**src/rtl/gray_decoder_if.sv**
```systemverilog
// Stream bundle for the Gray-to-binary decoder: the Gray input handshake
// plus the decoded binary output handshake and its sequence status.
interface gray_decoder_if #(
    parameter int WIDTH     = 4,
    parameter int ERR_CNT_W = 8
);
    logic                 in_valid;
    logic                 in_ready;
    logic [WIDTH-1:0]     gray_in;
    logic                 out_valid;
    logic                 out_ready;
    logic [WIDTH-1:0]     bin_out;
    logic                 step_err;
    logic                 repeat_flag;
    logic                 dir_up;
    logic                 dir_down;
    logic [ERR_CNT_W-1:0] err_count;

    // Upstream/downstream side (the environment driving the decoder)
    modport master (
        output in_valid, gray_in, out_ready,
        input  in_ready, out_valid, bin_out, step_err, repeat_flag,
               dir_up, dir_down, err_count
    );

    // Decoder side
    modport slave (
        input  in_valid, gray_in, out_ready,
        output in_ready, out_valid, bin_out, step_err, repeat_flag,
               dir_up, dir_down, err_count
    );
endinterface

```
**src/rtl/gray_decoder.sv**
```systemverilog
// Streaming Gray-to-binary decoder with a registered output stage and a
// sequence checker that flags repeats, multi-bit jumps and step direction.
module gray_decoder #(
    parameter int WIDTH     = 4,
    parameter int ERR_CNT_W = 8
) (
    input  logic          clk,
    input  logic          reset,
    gray_decoder_if.slave bus
);

    logic [WIDTH-1:0]     bin_dec;
    logic [WIDTH-1:0]     gray_diff;
    logic                 accept;
    logic                 no_change;
    logic                 one_change;

    logic                 out_valid_reg,   out_valid_next;
    logic [WIDTH-1:0]     bin_out_reg,     bin_out_next;
    logic                 step_err_reg,    step_err_next;
    logic                 repeat_flag_reg, repeat_flag_next;
    logic                 dir_up_reg,      dir_up_next;
    logic                 dir_down_reg,    dir_down_next;
    logic [ERR_CNT_W-1:0] err_count_reg,   err_count_next;
    logic                 have_prev_reg,   have_prev_next;
    logic [WIDTH-1:0]     prev_gray_reg,   prev_gray_next;
    logic [WIDTH-1:0]     prev_bin_reg,    prev_bin_next;

    // Prefix-XOR from the MSB down: each binary bit folds in all higher Gray bits.
    assign bin_dec[WIDTH-1] = bus.gray_in[WIDTH-1];
    generate
        for (genvar gi = WIDTH - 2; gi >= 0; gi--) begin : g_decode
            assign bin_dec[gi] = bin_dec[gi+1] ^ bus.gray_in[gi];
        end
    endgenerate

    // Hamming distance is only needed as 0 / 1 / more, so a one-hot test suffices.
    assign gray_diff  = bus.gray_in ^ prev_gray_reg;
    assign no_change  = (gray_diff == '0);
    assign one_change = !no_change && ((gray_diff & (gray_diff - WIDTH'(1))) == '0);

    assign bus.in_ready = !out_valid_reg || bus.out_ready;
    assign accept       = bus.in_valid && bus.in_ready;

    always_comb begin
        out_valid_next   = out_valid_reg;
        bin_out_next     = bin_out_reg;
        step_err_next    = step_err_reg;
        repeat_flag_next = repeat_flag_reg;
        dir_up_next      = dir_up_reg;
        dir_down_next    = dir_down_reg;
        err_count_next   = err_count_reg;
        have_prev_next   = have_prev_reg;
        prev_gray_next   = prev_gray_reg;
        prev_bin_next    = prev_bin_reg;

        if (accept) begin
            out_valid_next   = 1'b1;
            bin_out_next     = bin_dec;
            step_err_next    = 1'b0;
            repeat_flag_next = 1'b0;
            dir_up_next      = 1'b0;
            dir_down_next    = 1'b0;
            have_prev_next   = 1'b1;
            prev_gray_next   = bus.gray_in;
            prev_bin_next    = bin_dec;

            if (have_prev_reg) begin
                if (no_change) begin
                    repeat_flag_next = 1'b1;
                end else if (one_change) begin
                    dir_up_next   = (bin_dec == WIDTH'(prev_bin_reg + WIDTH'(1)));
                    dir_down_next = (bin_dec == WIDTH'(prev_bin_reg - WIDTH'(1)));
                end else begin
                    step_err_next = 1'b1;
                    if (err_count_reg != {ERR_CNT_W{1'b1}})
                        err_count_next = err_count_reg + ERR_CNT_W'(1);
                end
            end
        end else if (out_valid_reg && bus.out_ready) begin
            // Consumed with nothing behind it: drop valid, keep the data fields.
            out_valid_next = 1'b0;
        end
    end

    always_ff @(posedge clk) begin
        if (reset) begin
            out_valid_reg   <= 1'b0;
            bin_out_reg     <= '0;
            step_err_reg    <= 1'b0;
            repeat_flag_reg <= 1'b0;
            dir_up_reg      <= 1'b0;
            dir_down_reg    <= 1'b0;
            err_count_reg   <= '0;
            have_prev_reg   <= 1'b0;
            prev_gray_reg   <= '0;
            prev_bin_reg    <= '0;
        end else begin
            out_valid_reg   <= out_valid_next;
            bin_out_reg     <= bin_out_next;
            step_err_reg    <= step_err_next;
            repeat_flag_reg <= repeat_flag_next;
            dir_up_reg      <= dir_up_next;
            dir_down_reg    <= dir_down_next;
            err_count_reg   <= err_count_next;
            have_prev_reg   <= have_prev_next;
            prev_gray_reg   <= prev_gray_next;
            prev_bin_reg    <= prev_bin_next;
        end
    end

    assign bus.out_valid   = out_valid_reg;
    assign bus.bin_out     = bin_out_reg;
    assign bus.step_err    = step_err_reg;
    assign bus.repeat_flag = repeat_flag_reg;
    assign bus.dir_up      = dir_up_reg;
    assign bus.dir_down    = dir_down_reg;
    assign bus.err_count   = err_count_reg;

endmodule

```
**src/flat_wrapper.sv**
```systemverilog
// flat-port wrapper written by rule: the top's interface ports become plain ports
module gray_decoder_flat 
#(
    parameter int WIDTH     = 4,
    parameter int ERR_CNT_W = 8
)
  (clk, reset, bus_in_valid, bus_gray_in, bus_out_ready, bus_in_ready, bus_out_valid, bus_bin_out, bus_step_err, bus_repeat_flag, bus_dir_up, bus_dir_down, bus_err_count);
  gray_decoder_if #(.WIDTH(WIDTH), .ERR_CNT_W(ERR_CNT_W)) bus_i ();
  input  logic clk;
  input  logic reset;
  input wire logic [$bits(bus_i.in_valid)-1:0] bus_in_valid;
  input wire logic [$bits(bus_i.gray_in)-1:0] bus_gray_in;
  input wire logic [$bits(bus_i.out_ready)-1:0] bus_out_ready;
  output wire logic [$bits(bus_i.in_ready)-1:0] bus_in_ready;
  output wire logic [$bits(bus_i.out_valid)-1:0] bus_out_valid;
  output wire logic [$bits(bus_i.bin_out)-1:0] bus_bin_out;
  output wire logic [$bits(bus_i.step_err)-1:0] bus_step_err;
  output wire logic [$bits(bus_i.repeat_flag)-1:0] bus_repeat_flag;
  output wire logic [$bits(bus_i.dir_up)-1:0] bus_dir_up;
  output wire logic [$bits(bus_i.dir_down)-1:0] bus_dir_down;
  output wire logic [$bits(bus_i.err_count)-1:0] bus_err_count;
  assign bus_i.in_valid = bus_in_valid;
  assign bus_i.gray_in = bus_gray_in;
  assign bus_i.out_ready = bus_out_ready;
  assign bus_in_ready = bus_i.in_ready;
  assign bus_out_valid = bus_i.out_valid;
  assign bus_bin_out = bus_i.bin_out;
  assign bus_step_err = bus_i.step_err;
  assign bus_repeat_flag = bus_i.repeat_flag;
  assign bus_dir_up = bus_i.dir_up;
  assign bus_dir_down = bus_i.dir_down;
  assign bus_err_count = bus_i.err_count;
  gray_decoder #(.WIDTH(WIDTH), .ERR_CNT_W(ERR_CNT_W)) u_core (.clk(clk), .reset(reset), .bus(bus_i));
endmodule
```
**config.mk**
```make
export PLATFORM = ihp-sg13g2
export DESIGN_NAME = gray_decoder_flat
export DESIGN_NICKNAME = d
export VERILOG_FILES = /design/src/rtl/gray_decoder_if.sv /design/src/rtl/gray_decoder.sv /design/src/flat_wrapper.sv
export SDC_FILE = /design/constraint.sdc
export NUM_CORES = 1
export LEC_CHECK = 0
export CAP_MARGIN = 20
export CORE_AREA = 20 20 83 86
export DETAILED_ROUTE_END_ITERATION = 10
export DIE_AREA = 0 0 103 106
export DONT_BUFFER_PORTS = 1
export GPL_ROUTABILITY_DRIVEN = 0
export PLACE_DENSITY = 0.78
export SKIP_LAST_GASP = 1
export SLEW_MARGIN = 20
export SYNTH_ARGS = -nofsm -noshare
export SYNTH_HDL_FRONTEND = slang
export SYNTH_SLANG_ARGS = --single-unit
export TNS_END_PERCENT = 100
```
**constraint.sdc**
```tcl
create_clock -name clk -period 2.3 [get_ports clk]
set_input_delay 0.46 -clock clk [delete_from_list [all_inputs] [get_ports clk]]
set_output_delay 0.46 -clock clk [all_outputs]
set_load 0.05 [all_outputs]
```
**ihp-sg13g2_excerpts/config.mk**
```make
# Excerpt of ihp-sg13g2/config.mk
# A value set with ?= is a default, which the design's own settings replace.
export DONT_USE_CELLS += \
sg13g2_lgcp_1 \
sg13g2_sighold \
sg13g2_slgcp_1 \
sg13g2_dfrbp_2
export IO_PLACER_V ?= Metal2
export IO_PLACER_H ?= Metal3
export MIN_ROUTING_LAYER    ?= Metal2
export MAX_ROUTING_LAYER    ?= Metal5
```
**ihp-sg13g2_excerpts/tech.lef**
```lef
# Excerpt of ihp-sg13g2/lef/sg13g2_tech.lef
LAYER Metal2
  TYPE ROUTING ;
  DIRECTION VERTICAL ;
  PITCH 0.48 ;
  WIDTH 0.20 ;
END Metal2
LAYER Metal3
  TYPE ROUTING ;
  DIRECTION HORIZONTAL ;
  PITCH 0.42 ;
  WIDTH 0.20 ;
END Metal3
LAYER Metal4
  TYPE ROUTING ;
  DIRECTION VERTICAL ;
  PITCH 0.48 ;
  WIDTH 0.20 ;
END Metal4
LAYER Metal5
  TYPE ROUTING ;
  DIRECTION HORIZONTAL ;
  PITCH 0.42 ;
  WIDTH 0.20 ;
END Metal5
# Excerpt of ihp-sg13g2/lef/sg13g2_stdcell.lef
SITE CoreSite
  CLASS CORE ;
  SIZE 0.48 BY 3.78 ;
END CoreSite
```
**ihp-sg13g2_excerpts/setRC.tcl**
```tcl
# Excerpt of ihp-sg13g2/setRC.tcl
# kohm/um and pF/um, for estimates until the routed wires are extracted.
set_layer_rc -layer Metal2 -resistance 2.53519E-03 -capacitance 1.69121E-04
set_layer_rc -layer Metal3 -resistance 1.54329E-03 -capacitance 1.82832E-04
set_layer_rc -layer Metal4 -resistance 6.31424E-04 -capacitance 1.66454E-04
set_layer_rc -layer Metal5 -resistance 6.84051E-04 -capacitance 8.57431E-05
set_wire_rc -signal -resistance 2.07259E-03 -capacitance 1.73072E-04
set_wire_rc -clock -resistance 2.48603E-03 -capacitance 1.44812E-04
```
**ihp-sg13g2_excerpts/cells.lib**
```liberty
/* An excerpt, not the whole library; the values are those that the flow read. It holds, for a
   selection of cell families, the type with the most instances after synthesis of the first run. It
   also covers part of the worst setup path after synthesis of the first run. Delay tables are given
   for some arcs of that path, cut to the rows and columns near its slews and loads. Of an arc's
   conditions, only those that set its delay on the path are kept. The other tables are samples, cut
   to their first index points. Everything else is left out. */
/* ihp-sg13g2/lib/sg13g2_stdcell_typ_1p20V_25C.lib */
library (sg13g2_stdcell_typ_1p20V_25C) {
  delay_model : table_lookup;
  capacitive_load_unit (1,pf);
  leakage_power_unit : "1pW";
  time_unit : "1ns";
  voltage_unit : "1V";
  nom_temperature : 25;
  nom_voltage : 1.2;
  operating_conditions (sg13g2_stdcell_typ_1p20V_25C) {
    process : 1;
    temperature : 25;
    voltage : 1.2;
  }
  power_lut_template (POWER_7x7ds1) {
    variable_1 : input_transition_time;
    variable_2 : total_output_net_capacitance;
  }
  lu_table_template (TIMING_DELAY_7x7ds1) {
    variable_1 : input_net_transition;
    variable_2 : total_output_net_capacitance;
  }
  power_lut_template (passive_POWER_7x1ds1) {
    variable_1 : input_transition_time;
  }
  cell (sg13g2_a21oi_1) {
    area : 9.072;
    cell_leakage_power : 114.477;
    pin (Y) {
      direction : "output";
      function : "!((A1*A2)+B1)";
      internal_power () {
        related_pin : "B1";
        rise_power (POWER_7x7ds1) {
          index_1 ("0.0186, 0.0966, 0.174");
          index_2 ("0.001, 0.0234, 0.039");
          values ( \
            "0.00220478, 0.00264468, 0.0026041", \
            "0.00214634, 0.00240001, 0.00244723", \
            "0.00229774, 0.00232475, 0.00238325" \
          );
        }
      }
    }
    pin (A1) {
      direction : "input";
      capacitance : 0.00301392;
    }
    pin (A2) {
      direction : "input";
      capacitance : 0.00304949;
    }
    pin (B1) {
      direction : "input";
      capacitance : 0.00287829;
    }
  }
  cell (sg13g2_and2_1) {
    area : 9.072;
    pin (X) {
      direction : "output";
      function : "(A*B)";
      timing () {
        related_pin : "B";
        timing_sense : positive_unate;
        timing_type : combinational;
        cell_rise (TIMING_DELAY_7x7ds1) {
          index_1 ("0.0186, 0.0966, 0.174");
          index_2 ("0.001, 0.0234");
          values ( \
            "0.0708644, 0.139707", \
            "0.101782, 0.171414", \
            "0.12286, 0.19369" \
          );
        }
      }
    }
    pin (A) {
      direction : "input";
      capacitance : 0.00254256;
    }
    pin (B) {
      direction : "input";
      capacitance : 0.00253612;
    }
  }
  cell (sg13g2_buf_4) {
    area : 14.5152;
    pin (X) {
      direction : "output";
      function : "A";
      timing () {
        related_pin : "A";
        timing_sense : positive_unate;
        timing_type : combinational;
        cell_rise (TIMING_DELAY_7x7ds1) {
          index_1 ("0.0186, 0.0966, 0.174");
          index_2 ("0.001, 0.0936");
          values ( \
            "0.0708627, 0.146472", \
            "0.112562, 0.189354", \
            "0.142069, 0.221334" \
          );
        }
      }
    }
    pin (A) {
      direction : "input";
      capacitance : 0.00370215;
    }
  }
  cell (sg13g2_dfrbpq_1) {
    area : 48.9888;
    cell_leakage_power : 510.516;
    pin (Q) {
      direction : "output";
      function : "IQ";
    }
    pin (CLK) {
      direction : "input";
      capacitance : 0.00276968;
      internal_power () {
        rise_power (passive_POWER_7x1ds1) {
          index_1 ("0.0186, 0.0966, 0.174");
          values ( \
            "0.0110468, 0.0106605, 0.0106869" \
          );
        }
      }
    }
    pin (D) {
      direction : "input";
      capacitance : 0.00141962;
    }
    pin (RESET_B) {
      direction : "input";
      capacitance : 0.00508666;
    }
    ff (IQ,IQN) {
      clear : "RESET_B'";
      clocked_on : "CLK";
      next_state : "D";
    }
  }
  cell (sg13g2_mux2_1) {
    area : 18.144;
    pin (X) {
      direction : "output";
      function : "(!S*A0)+(S*A1)";
      timing () {
        related_pin : "S";
        timing_sense : negative_unate;
        timing_type : combinational;
        when : "(A0 * !A1)";
        cell_rise (TIMING_DELAY_7x7ds1) {
          index_1 ("0.0966, 0.174, 0.3294");
          index_2 ("0.001, 0.0234");
          values ( \
            "0.148863, 0.218209", \
            "0.169573, 0.238893", \
            "0.198968, 0.268352" \
          );
        }
      }
    }
    pin (A0) {
      direction : "input";
      capacitance : 0.00278055;
    }
    pin (A1) {
      direction : "input";
      capacitance : 0.00288461;
    }
    pin (S) {
      direction : "input";
      capacitance : 0.00505031;
    }
  }
  cell (sg13g2_nand2_1) {
    area : 7.2576;
    cell_leakage_power : 81.2456;
    pin (Y) {
      direction : "output";
      function : "!(A*B)";
    }
    pin (A) {
      direction : "input";
      capacitance : 0.00288593;
    }
    pin (B) {
      direction : "input";
      capacitance : 0.00297812;
    }
  }
  cell (sg13g2_nand2b_2) {
    area : 14.5152;
    pin (Y) {
      direction : "output";
      function : "!(!A_N*B)";
      timing () {
        related_pin : "A_N";
        timing_sense : positive_unate;
        timing_type : combinational;
        cell_rise (TIMING_DELAY_7x7ds1) {
          index_1 ("0.0186, 0.0966, 0.174");
          index_2 ("0.0468, 0.078");
          values ( \
            "0.13623, 0.179769", \
            "0.176272, 0.219833", \
            "0.204032, 0.247426" \
          );
        }
      }
    }
    pin (A_N) {
      direction : "input";
      capacitance : 0.00219968;
    }
    pin (B) {
      direction : "input";
      capacitance : 0.00561566;
    }
  }
  cell (sg13g2_nand3_1) {
    area : 9.072;
    pin (Y) {
      direction : "output";
      function : "!(A*B*C)";
      timing () {
        related_pin : "B";
        timing_sense : negative_unate;
        timing_type : combinational;
        cell_fall (TIMING_DELAY_7x7ds1) {
          index_1 ("0.0186, 0.0966");
          index_2 ("0.001, 0.0234");
          values ( \
            "0.0533148, 0.188643", \
            "0.0793009, 0.223065" \
          );
        }
      }
      timing () {
        related_pin : "C";
        timing_sense : negative_unate;
        timing_type : combinational;
        cell_fall (TIMING_DELAY_7x7ds1) {
          index_1 ("0.0966, 0.174, 0.3294");
          index_2 ("0.001, 0.0234, 0.039");
          values ( \
            "0.0828929, 0.223763, 0.317191", \
            "0.099889, 0.250183, 0.344842", \
            "0.123249, 0.295429, 0.395541" \
          );
        }
      }
    }
    pin (A) {
      direction : "input";
      capacitance : 0.00287977;
    }
    pin (B) {
      direction : "input";
      capacitance : 0.00300949;
    }
    pin (C) {
      direction : "input";
      capacitance : 0.00297917;
    }
  }
  cell (sg13g2_nor2_1) {
    area : 7.2576;
    cell_leakage_power : 82.9235;
    pin (Y) {
      direction : "output";
      function : "!(A+B)";
    }
    pin (A) {
      direction : "input";
      capacitance : 0.00304068;
    }
    pin (B) {
      direction : "input";
      capacitance : 0.00291906;
    }
  }
  cell (sg13g2_nor4_2) {
    area : 21.7728;
    pin (Y) {
      direction : "output";
      function : "!(A+B+C+D)";
      timing () {
        related_pin : "A";
        timing_sense : negative_unate;
        timing_type : combinational;
        cell_rise (TIMING_DELAY_7x7ds1) {
          index_1 ("0.174, 0.3294");
          index_2 ("0.001, 0.0468");
          values ( \
            "0.153314, 0.431654", \
            "0.175937, 0.465974" \
          );
        }
      }
    }
    pin (A) {
      direction : "input";
      capacitance : 0.00575888;
    }
    pin (B) {
      direction : "input";
      capacitance : 0.00571716;
    }
    pin (C) {
      direction : "input";
      capacitance : 0.00567206;
    }
    pin (D) {
      direction : "input";
      capacitance : 0.00553397;
    }
  }
}
```
# [Yosys cells after proc, flatten, opt, wreduce, memory -nomap -nowiden]
# Cells that the tools add are included.
[classes] addsub=4 n_eq_ne=3 n_mux=13 n_bitwise=7 n_reduce_logical=10
[ops] operator="2-to-1 mux 1 bit" n=13
[ops] operator="adder 8 x 1 -> 8 bit, second input constant" n=1
[ops] operator="== test 4 bit" n=2
[ops] operator="logical NOT 4 bit" n=2
[ops] operator="inequality test 8 bit, second input constant" n=1
[ops] operator="subtractor 4 x 1 -> 4 bit, second input constant" n=2
[ops] operator="AND reduction 5 bit" n=1
[ops] operator="adder 4 x 1 -> 4 bit, second input constant" n=1
[ops] operator="AND 4 bit" n=1
[ops] operator="bitwise XOR 4 bit" n=1
[ops] operator="logical AND 1 bit" n=3
[ops] operator="bitwise XOR 1 bit" n=3
[ops] operator="logical NOT 1 bit" n=2
[ops] operator="NOT 1 bit" n=2
[ops] operator="nonzero test 2 bit" n=1
[ops] operator="logical OR 1 bit" n=1
[totals] ff_bits=22 input_bits=8 out_inout_bits=18 wordCells=46

# [Logic depth before layout (Yosys ltp)]
# Gate-level depths: netlist of the first run.
[depth] word_depth=8 mapped_depth=7 ltp_nobuf=6

# [Least setup slack after synthesis of the first run]
# Ideal clock, no wire load.
[synth_timing] path_type="input port to flip-flop" from="input port bus_out_ready" to="register u_core.err_count_reg[5], in the netlist u_core.bus.err_count[5]" t_arrival_ns=1.542 t_required_ns=2.182 slack_ns=0.640 path_stages=7 path_buffers=1 path_cell_list="nand2b_2 -> and2_1 -> buf_4 -> nand3_1 -> nor4_2 -> nand3_1 -> mux2_1"
[synth_between] elab_chain_len=3
[synth_rtl] item="start: declaration" line_no="flat_wrapper.sv:13" source="input wire logic [$bits(bus_i.out_ready)-1:0] bus_out_ready;"
[synth_rtl] item="logical OR 1 bit" line_no="gray_decoder.sv:42" source="assign bus.in_ready = !out_valid_reg || bus.out_ready;"
[synth_rtl] item="logical AND 1 bit" line_no="gray_decoder.sv:43" source="assign accept = bus.in_valid && bus.in_ready;"
[synth_rtl] item="AND reduction 5 bit (no line)"
[synth_rtl] item="end signal: assignment" line_no="gray_decoder.sv:105" source="err_count_reg <= err_count_next;"
[synth_rtl] item="end: declaration" line_no="gray_decoder.sv:24" source="logic [ERR_CNT_W-1:0] err_count_reg, err_count_next;"
# No other way between the ends.
# A chain may end at the register's enable or synchronous reset.

# [Worst setup path in the final report of the first run]
[layout_timing] from="register u_core.out_valid_reg, in the netlist u_core.bus.out_valid" to="register u_core.err_count_reg[5], in the netlist u_core.bus.err_count[5]"
[layout_between] elab_chain_len=4
[layout_rtl] item="start: declaration" line_no="gray_decoder.sv:18" source="logic out_valid_reg, out_valid_next;"
[layout_rtl] item="start signal: assignment" line_no="gray_decoder.sv:99" source="out_valid_reg <= out_valid_next;"
[layout_rtl] item="logical NOT 1 bit" line_no="gray_decoder.sv:42"
[layout_rtl] item="logical OR 1 bit" line_no="gray_decoder.sv:42"
[layout_rtl] item="via bus_in_ready" line_no="flat_wrapper.sv:14" source="output wire logic [$bits(bus_i.in_ready)-1:0] bus_in_ready;"
[layout_rtl] item="logical AND 1 bit" line_no="gray_decoder.sv:43"
[layout_rtl] item="AND reduction 5 bit (no line)"
# The timed path passes the listed nets, and every way through them passes these cells.

# [The excerpt's cells in the synthesized netlist of the first run]
[synth_cell_usage] lib_cell="dfrbpq_1" n=21 total_area_um2=1028.8
[synth_cell_usage] lib_cell="nand2_1" n=17 total_area_um2=123.4
[synth_cell_usage] lib_cell="a21oi_1" n=16 total_area_um2=145.2
[synth_cell_usage] lib_cell="nor2_1" n=16 total_area_um2=116.1
[synth_cell_usage] lib_cell="nand3_1" n=6 total_area_um2=54.4
[synth_cell_usage] lib_cell="mux2_1" n=4 total_area_um2=72.6
[synth_cell_usage] lib_cell="nor4_2" n=1 total_area_um2=21.8
[synth_cell_usage] lib_cell="buf_4" n=1 total_area_um2=14.5
[synth_cell_usage] lib_cell="nand2b_2" n=1 total_area_um2=14.5
[synth_cell_usage] lib_cell="and2_1" n=1 total_area_um2=9.1
[synth_cell_usage] lib_cell="types not in the excerpt (16)" n=72 total_area_um2=752.9
[synth_cell_usage] lib_cell="total" n=156 total_area_um2=2353.2

# [Cell delays on the worst setup path before layout of the first run]
# Ideal clock, no wire load.
[synth_launch] path_type="input port to flip-flop" port_arrival_ns=0.4600
[synth_path_arcs] lib_cell="nand2b_2" pins="A_N->Y" edges="rise->rise" in_slew_ns=0.0000 fanout=6 output_load_pF=0.0651 arc_delay_ns=0.1522 t_out_ns=0.6122
[synth_path_arcs] lib_cell="and2_1" pins="B->X" edges="rise->rise" in_slew_ns=0.1617 fanout=1 output_load_pF=0.0039 arc_delay_ns=0.1285 t_out_ns=0.7407
[synth_path_arcs] lib_cell="buf_4" pins="A->X" edges="rise->rise" in_slew_ns=0.0332 fanout=8 output_load_pF=0.0244 arc_delay_ns=0.0978 t_out_ns=0.8385
[synth_path_arcs] lib_cell="nand3_1" pins="B->Y" edges="rise->fall" in_slew_ns=0.0419 fanout=6 output_load_pF=0.0210 arc_delay_ns=0.1842 t_out_ns=1.0227
[synth_path_arcs] lib_cell="nor4_2" pins="A->Y" edges="fall->rise" in_slew_ns=0.1939 fanout=4 output_load_pF=0.0142 arc_delay_ns=0.2366 t_out_ns=1.2593
[synth_path_arcs] lib_cell="nand3_1" pins="C->Y" edges="rise->fall" in_slew_ns=0.1890 fanout=1 output_load_pF=0.0050 arc_delay_ns=0.1294 t_out_ns=1.3887
[synth_path_arcs] lib_cell="mux2_1" pins="S->X" edges="fall->rise" in_slew_ns=0.1072 fanout=1 output_load_pF=0.0014 arc_delay_ns=0.1530 t_out_ns=1.5416
[synth_capture] t_arrival_ns=1.5416 t_required_ns=2.1820 slack_ns=0.6404

==> results.cfg, run 1 <==
[die]
die_w_um = 103
initial_core_util_pct = 62.36
die_h_um = 106
rows = 16
dieArea_um2 = 10920
core_area_um2 = 3774
tap_cells = 0
io_pins = 26

[setup_path]
slowest_delay_ns = 0.32
rr_worst_depth = 6
slowest_stage = dfrbpq_1
reg2reg_slack_ns = 0.57
crit_fanout = 8
cp_data_required_time_ns = 2.38
path_cells = nand2b_2 -> and2_1 -> nand3_1 -> nor4_2 -> nand3_1 -> mux2_1
path_buf_inv = 0
cp-end-kind = flop
worst_ep_arrival_time_ns = 1.81
crit_family = simple AND/OR/NAND/NOR gates
path_depth = 6
path_class = flop to flop
crit_top_cell = nand3_1
start_kind = flop

[outcome]
outcome = complete, no violations

[drt]
dr.pass1.iters = 4
wl_metal4_um = 134
drtAntennaViolNets = 0
first_iter_violations = 86
remaining_drc_errors = 0
wl_metal3_mm = 1.820
wirelength_metal2_mm = 2.257
num_vias = 1095
wl_mm = 4.212
wl_per_cell_um = 23.40
viasPerCell = 6.083

[place]
dp_worst_setup_slack_ns = 0.4792
port-buffer-count = 0
dpl.hpwl_mm = 3.283

[worst_hold_path]
hp-class = primary input to flop
holdPathStages = 1

[clocking]
cts_hold_buf = 0
htree_num_levels = 2
cts_buffers = 5
cts_setup_buffers = 0
cts.repair.resized = 0
clock_path_buffers = 2
path_clk_slew_ns = 0.08
cts_sinks = 21
cts_tree = built
cts-root-buf = buf_2
clock_latency_ns = 0.21

[synth]
yosys.area.top_type = dfrbpq_1
avgSynthCellArea_um2 = 15.09
ys_types = 26
synth_seq_area_share_pct = 43.72
ys_warn_count = 1
ys_ff_latch = 21
syn-cell-area_um2 = 2353
yosys.area.top_type_share_pct = 43.72
ys_top_cells_by_area = dfrbpq_1, xnor2_1, a21oi_1
netlist_instances = 156

[grt]
globalRouteTotalUtil_pct = 5.712
overflow = 0
grt_max_degree = 23
grt_pass1_vias = 1087
antenna_found_initial = 0
grt_pass1_wl_mm = 6.832

[cells_and_area]
nets = 187
drive_above_1_share_pct = 3.889
utilization_pct = 66.88
area_delta_synth_final_pct = 7.247
largest_reg_flops = 8
antennaDiodeCount = 0
final_cell_mix = dfrbpq_1, tiehi, nand2_1

[power]
power_density_nw_per_um2 = 294.8
vdd_drop_max_uv = 1845
power.leakage_nw = 84.37

[timing]
drv_fanout = 0
period_minus_slack_ns = 1.726
slew_headroom_pct = 84.74
hold_viol = 0
maxSlewViolCount = 0
skew_ns = 0.01796
rsz0062_at_grt = no
setup_ws_ns = 0.5736
setup_viol = 0
fin_crit_sh_pct = 75.06
fin_tns_setup_ns = 0
max_freq_mhz = 579.2
tightest_slew_ns = 0.3826

[flow_run]
maxCapViolations = 0
==> worst reg2reg max path, stage delays in order, from the launching register on <==
cell and delay, ns:
dfrbpq_1 0.32, nand2b_2 0.21, and2_1 0.24, nand3_1 0.26, nor4_2 0.27, nand3_1 0.14
mux2_1 0.16
==> kinds of logic after synthesis <==
logic type,after synthesis,share of synthesized area [%]
mux,4,3.084
buf+inv,13,3.855
simple gates,77,29.53
compound gates,24,9.636
xor+xnor,16,9.869
flops,21,43.72
other cells,1,0.3084
==> path summary, 6_finish.rpt <==
path                             endpoint                    start
setup / recovery  u_core.bus.err_count[5]     u_core.bus.out_valid
hold / removal       u_core.have_prev_reg                    reset
setup reg to reg  u_core.bus.err_count[5]     u_core.bus.out_valid
hold reg to reg   u_core.prev_gray_reg[0]  u_core.prev_gray_reg[0]
==> where the power goes <==
part	internal (W)	switching, W	total, W
Clock	0.0000475	0.0000854	0.000133
Sequential	0.000505	0.0000244	0.000529
Combinational	0.0000328	0.0000489	0.0000817
Total	0.000585	0.000159	0.000744
==> stage by stage <==
step / cell area (um2) / total power (W) / std cells / hold WS, ns
5_1_grt: 2524 / 0.0007701 / 180 / 0.2788
3_3_place_gp: 2462 / 0.0006156 / 172 / 0.2917
3_5_place_dp: 2462 / 0.0006196 / 172 / 0.3029
4_1_cts: 2524 / 0.0007464 / 180 / 0.2977
6_report: 2524 / 0.0007440 / 180 / 0.2971
2_1_floorplan: 2498 / 0.0006076 / 176 / 0.2873
==> area by class of cell <==
| class | instances | area, um2 |
|---|---|---|
| Inverter | 6 | 32.66 |
| Tie cell | 21 | 152.4 |
| Fill cell | 197 | 1250 |
| Timing Repair Buffer | 3 | 21.77 |
| Sequential cell | 21 | 1029 |
| Clock inverter | 3 | 16.33 |
| Clock buffer | 5 | 45.36 |
| Multi-Input combinational cell | 121 | 1227 |
==> metal layers <==
layer	GRT usage (%)	up-vias	part of all wire, %
Metal5	0	-	0
Metal4	0.1839	0	3.2
Metal3	8.723	25	43
Metal2	14.90	490	54
Metal1	-	580	-
==> cells in the mapped netlist <==
cell type   n
dfrbpq_1   21
nand2_1    17
a21oi_1    16
nor2_1     16
xnor2_1    12
nor4_1     11
nor3_1      9
buf_1       6
inv_1       6
nand3_1     6
o21ai_1     5
mux2_1      4
nand2b_1    4
xor2_1      4
nor2b_1     3
a21o_1      2
and3_1      2
nand3b_1    2
nand4_1     2
or2_1       2
a22oi_1     1
and2_1      1
buf_4       1
nand2b_2    1
nor4_2      1
tiehi       1
(Power assumes the default switching activity.)
==> inputs of run 2 (changes only) <==
Clock period 2.3 ns to 1.6 ns, I/O delays scaled along.
==> run 2 against run 1 <==
Net effect:
- final cell count up 8.9%
- core utilization is 3.1 points higher
- routed wire length rose by 4.4%
- sequential share of layout area down 1.8 points
- first-iteration DRC count is the same
- die area unchanged
- combinational power up 84%
- clock power up 43%
- clock skew down 0.0025 ns
- worst setup slack lost 0.27 ns
- non-clock buffer count grew 16
- global-route usage up 0.32 points
- largest power group unchanged
==> results.cfg, run 2 (synthesized netlist as in run 1, its figures left out) <==
[outcome]
outcome = complete, no violations

[die]
die_h_um = 106
core_area_um2 = 3774
rows = 16
initial_core_util_pct = 62.36
dieArea_um2 = 10920
die_w_um = 103
tap_cells = 0
io_pins = 26

[drt]
num_vias = 1187
viasPerCell = 6.056
first_iter_violations = 86
wl_metal4_um = 188
remaining_drc_errors = 0
wl_metal3_mm = 1.903
dr.pass1.iters = 4
wl_per_cell_um = 22.43
wirelength_metal2_mm = 2.306
wl_mm = 4.397
drtAntennaViolNets = 0

[clocking]
cts_tree = built
cts_setup_buffers = 0
clock_latency_ns = 0.20
path_clk_slew_ns = 0.08
htree_num_levels = 2
cts.repair.resized = 0
cts_sinks = 21
cts_buffers = 5
cts_hold_buf = 0
cts-root-buf = buf_2
clock_path_buffers = 2

[setup_path]
path_class = flop to flop
rr_worst_depth = 6
r2r_end = u_core.bus.err_count[5]
path_cells = xnor2_1 -> o21ai_1 -> a21oi_1 -> nor4_2 -> nand3_1 -> mux2_1
endpoint = u_core.bus.err_count[5]
cp_data_required_time_ns = 1.67
worst_ep_arrival_time_ns = 1.37
cp-end-kind = flop
startpoint = u_core.prev_gray_reg[1]
crit_fanout = 5
reg2reg_from = u_core.prev_gray_reg[1]
slowest_delay_ns = 0.24
start_kind = flop
slowest_stage = nor4_2
reg2reg_slack_ns = 0.31

[flow_run]
maxCapViolations = 0

[place]
dp_worst_setup_slack_ns = 0.2141
port-buffer-count = 0
dpl.hpwl_mm = 3.404

[cells_and_area]
fill_cells = 196
area_delta_synth_final_pct = 12.18
drive_above_1_share_pct = 3.571
antennaDiodeCount = 0
final_cell_mix = dfrbpq_1, tiehi, buf_1
largest_reg_flops = 8
nets = 203

[power]
power_density_nw_per_um2 = 408.9
power.leakage_nw = 77.46
vdd_drop_max_uv = 3546

[grt]
antenna_found_initial = 0
overflow = 0
grt_pass1_vias = 1193
grt_max_degree = 23
grt_pass1_wl_mm = 7.221
globalRouteTotalUtil_pct = 6.030

[timing]
fin_crit_sh_pct = 80.91
max_freq_mhz = 772.5
skew_ns = 0.01543
hold_viol = 0
fin_tns_setup_ns = 0
maxSlewViolCount = 0
tightest_slew_ns = 0.3807
setup_ws_ns = 0.3054
drv_fanout = 0
period_minus_slack_ns = 1.295
rsz0062_at_grt = no
setup_viol = 0
slew_headroom_pct = 84.82

[worst_hold_path]
hp-class = primary input to flop
run 2: cell types whose count changed in the layout (fill, tap and decap cells not counted):
cell   change
buf_1     +16
run 2: per-layer routing:
metal | part of all wire, % | up-vias | GRT usage, %
Metal4 | 4.3 | 0 | 0.1839
Metal5 | 0 | - | 0
Metal1 | - | 615 | -
Metal2 | 52 | 532 | 15.82
Metal3 | 43 | 40 | 9.151
run 2: worst max-delay path, delay by kind of cell (launching register included):
kind	cells	cell delay, ns
and+or+nand+nor	2	0.38
xor gates and xnor gates	1	0.16
DFF	1	0.20
muxes	1	0.16
AOI/OAI and AO/OA	2	0.27
run 2: area by class of cell:
cell class | count | area [um2] | area share [%]
Sequential cell | 21 | 1029 | 38.97
Timing Repair Buffer | 19 | 137.9 | 5.223
Clock inverter | 3 | 16.33 | 0.6186
Tie cell | 21 | 152.4 | 5.773
Inverter | 6 | 32.66 | 1.237
Clock buffer | 5 | 45.36 | 1.718
Multi-Input combinational cell | 121 | 1227 | 46.46
run 2: power breakdown:
group / switching, W / internal, W
logic: 0.0000970 / 0.0000527
registers: 0.0000141 / 0.000726
clock network: 0.000121 / 0.0000683
total: 0.000232 / 0.000847
run 2: stage by stage:
stage	util, %	hold WS, ns	cells	area [um2]	total power (W)
finish	69.95	0.1641	196	2640	0.001079
global route	69.95	0.1357	196	2640	0.001118
CTS	69.95	0.1636	196	2640	0.001081
detailed placement	68.32	0.2999	188	2578	0.0008998
global placement	68.32	0.2920	188	2578	0.0008928
floorplan	-	0.2873	176	2498	0.0008734
run 2: how the worst min path moves through the flow:
| stage | start | end | slack (ns) | depth (start not counted) |
|---|---|---|---|---|
| after global routing | reset | u_core.prev_bin_reg[1] | 0.14 | 1 |
| after global placement | u_core.prev_gray_reg[2] | u_core.prev_gray_reg[2] | 0.29 | 2 |
| after detailed placement | u_core.prev_gray_reg[2] | u_core.prev_gray_reg[2] | 0.30 | 2 |
| after floorplan | u_core.prev_gray_reg[0] | u_core.prev_gray_reg[0] | 0.29 | 2 |
| final | reset | u_core.prev_bin_reg[1] | 0.16 | 1 |
| after CTS | reset | u_core.prev_bin_reg[1] | 0.16 | 1 |
==> inputs of run 3 (changes only) <==
Clock period 1.6 ns to 1.3 ns, I/O delays scaled along.
==> run 3 against run 2 <==
Net effect:
- final cell count up 6.1%
- critical endpoint is now u_core.bus.err_count[6]
- clock skew fell by 0.0043 ns
- critical path type unchanged
- die area unchanged
- non-clock buffer count rose by 12
- global-route usage increased by 0.29 points
- via count grew 3.2%
==> results.cfg, run 3 (synthesized netlist as in run 1, its figures left out) <==
[flow_run]
maxCapViolations = 0

[die]
io_pins = 26
core_area_um2 = 3774
rows = 16
tap_cells = 0
die_h_um = 106
die_w_um = 103
dieArea_um2 = 10920
initial_core_util_pct = 62.36

[setup_path]
cp_data_required_time_ns = 1.38
slowest_delay_ns = 0.30
slowest_stage = nor4_1
worst_ep_arrival_time_ns = 1.31
reg2reg_from = u_core.prev_gray_reg[1]
rr_worst_depth = 6
crit_top_cell = nand3_1
path_depth = 6
path_cells = xnor2_1 -> nand3_1 -> nand3_1 -> nor4_1 -> and3_1 -> nor3_1
path_class = flop to flop
cp-end-kind = flop
reg2reg_slack_ns = 0.07
start_kind = flop
path_buf_inv = 0
crit_fanout = 4
crit_family = simple AND/OR/NAND/NOR gates
r2r_end = u_core.bus.err_count[6]

[timing]
skew_ns = 0.01112
setup_viol = 0
period_minus_slack_ns = 1.226
slew_headroom_pct = 87.72
fin_crit_sh_pct = 94.33
max_freq_mhz = 815.5
tightest_slew_ns = 0.3080
drv_fanout = 0
maxSlewViolCount = 0
fin_tns_setup_ns = 0
hold_viol = 0
fin_hold_ws_ns = 0.1045
rsz0062_at_grt = yes

[cells_and_area]
final_common_cell = buf_1
regArea_um2 = 1032
largest_reg_flops = 8
fill_cells = 173
final_cell_mix = buf_1, tiehi, dfrbpq_1
area_delta_synth_final_pct = 17.89
antennaDiodeCount = 0
fin_area_um2 = 2774
drive_above_1_share_pct = 7.212
nets = 215
multiInputGateArea_um2 = 1243
layout.cells.non_filler = 208

[clocking]
cts_sinks = 21
path_clk_slew_ns = 0.07
cts_hold_buf = 0
cts_tree = built
cts-root-buf = buf_2
clock_latency_ns = 0.20
htree_num_levels = 2
clock_path_buffers = 2
cts_buffers = 5

[drt]
wl_mm = 4.595
wl_per_cell_um = 22.09
drtAntennaViolNets = 0
num_vias = 1225
first_iter_violations = 92
viasPerCell = 5.889
dr.pass1.iters = 4
remaining_drc_errors = 0

[place]
dpl.hpwl_mm = 3.735
port-buffer-count = 0
dpl_cell_area_um2 = 2678
place_inst = 198

[grt]
globalRouteTotalUtil_pct = 6.319
antenna_found_initial = 0
top_usage_layer = Metal2
use_metal2_pct = 17.93
grt_use_metal3_pct = 8.624
grt_pass1_vias = 1192
grt_max_degree = 23
overflow = 0
grt_util_metal4_pct = 0.1839
grt_pass1_wl_mm = 7.509

[power]
power_density_nw_per_um2 = 483.1
vdd_drop_max_uv = 4931
power.leakage_nw = 74.87
p_total_w = 0.001340

[worst_hold_path]
holdPathStages = 1
min_from = reset
hp-class = primary input to flop
worst_hold_path.endpoint = u_core.prev_gray_reg[1]

[outcome]
outcome = complete, no violations
-- run 3: metal layers --
metal   share of wire, %  wire [um]  vias to the layer above
Metal2                56       2578                      546
Metal3                39       1813                       43
Metal1                 -          -                      636
Metal5                 0          0                        -
Metal4               4.4        203                        0
-- run 3: where the power goes --
group | total [W] | switching, W | internal [W]
Clock | 0.000221 | 0.000137 | 0.0000838
Combinational | 0.000207 | 0.000127 | 0.0000793
Sequential | 0.000912 | 0.0000164 | 0.000896
-- run 3: final cells by class --
type | count | area share (%)
clock inverter | 3 | 0.5886
tie | 21 | 5.494
clock buffer | 5 | 1.635
sequential | 21 | 37.21
multi-input combinational | 121 | 44.80
inverter | 6 | 1.177
timing repair buffer | 31 | 9.091
-- run 3: worst register-to-register path: stages (launching register included) --
cell and delay (ns):
dfrbpq_1 0.21, xnor2_1 0.15, nand3_1 0.09, nand3_1 0.15, nor4_1 0.30, and3_1 0.19
nor3_1 0.03
-- run 3: through the flow --
| stage | setup slack, ns | utilization (%) |
|---|---|---|
| floorplan | -0.1158 | - |
| global placement | 0.06520 | 70.96 |
| detailed placement | 0.001825 | 70.96 |
| CTS | 0.01863 | 72.60 |
| global route | -0.05984 | 73.51 |
| finish | 0.07373 | 73.51 |
-- run 3: how the worst max path moves through the flow --
stage	startpoint	end	slack (ns)
after floorplan	bus_out_ready	u_core.bus.err_count[5]	-0.12
after global placement	bus_gray_in[0]	u_core.bus.err_count[1]	0.07
after detailed placement	bus_gray_in[3]	u_core.bus.err_count[4]	0.002
after CTS	u_core.prev_bin_reg[3]	u_core.bus.err_count[4]	0.02
after global routing	u_core.prev_gray_reg[1]	u_core.bus.err_count[7]	-0.06
final	u_core.prev_gray_reg[1]	u_core.bus.err_count[6]	0.07
-- run 3: what timing repair did --
| action | 4_1_cts | 5_1_grt |
|---|---|---|
| setup buffers | 0 | 2 |
| setup endpoints to repair | 0 | 8 |
| endpoints found under the hold margin | 0 | 0 |
| gates resized for setup | 0 | 4 |
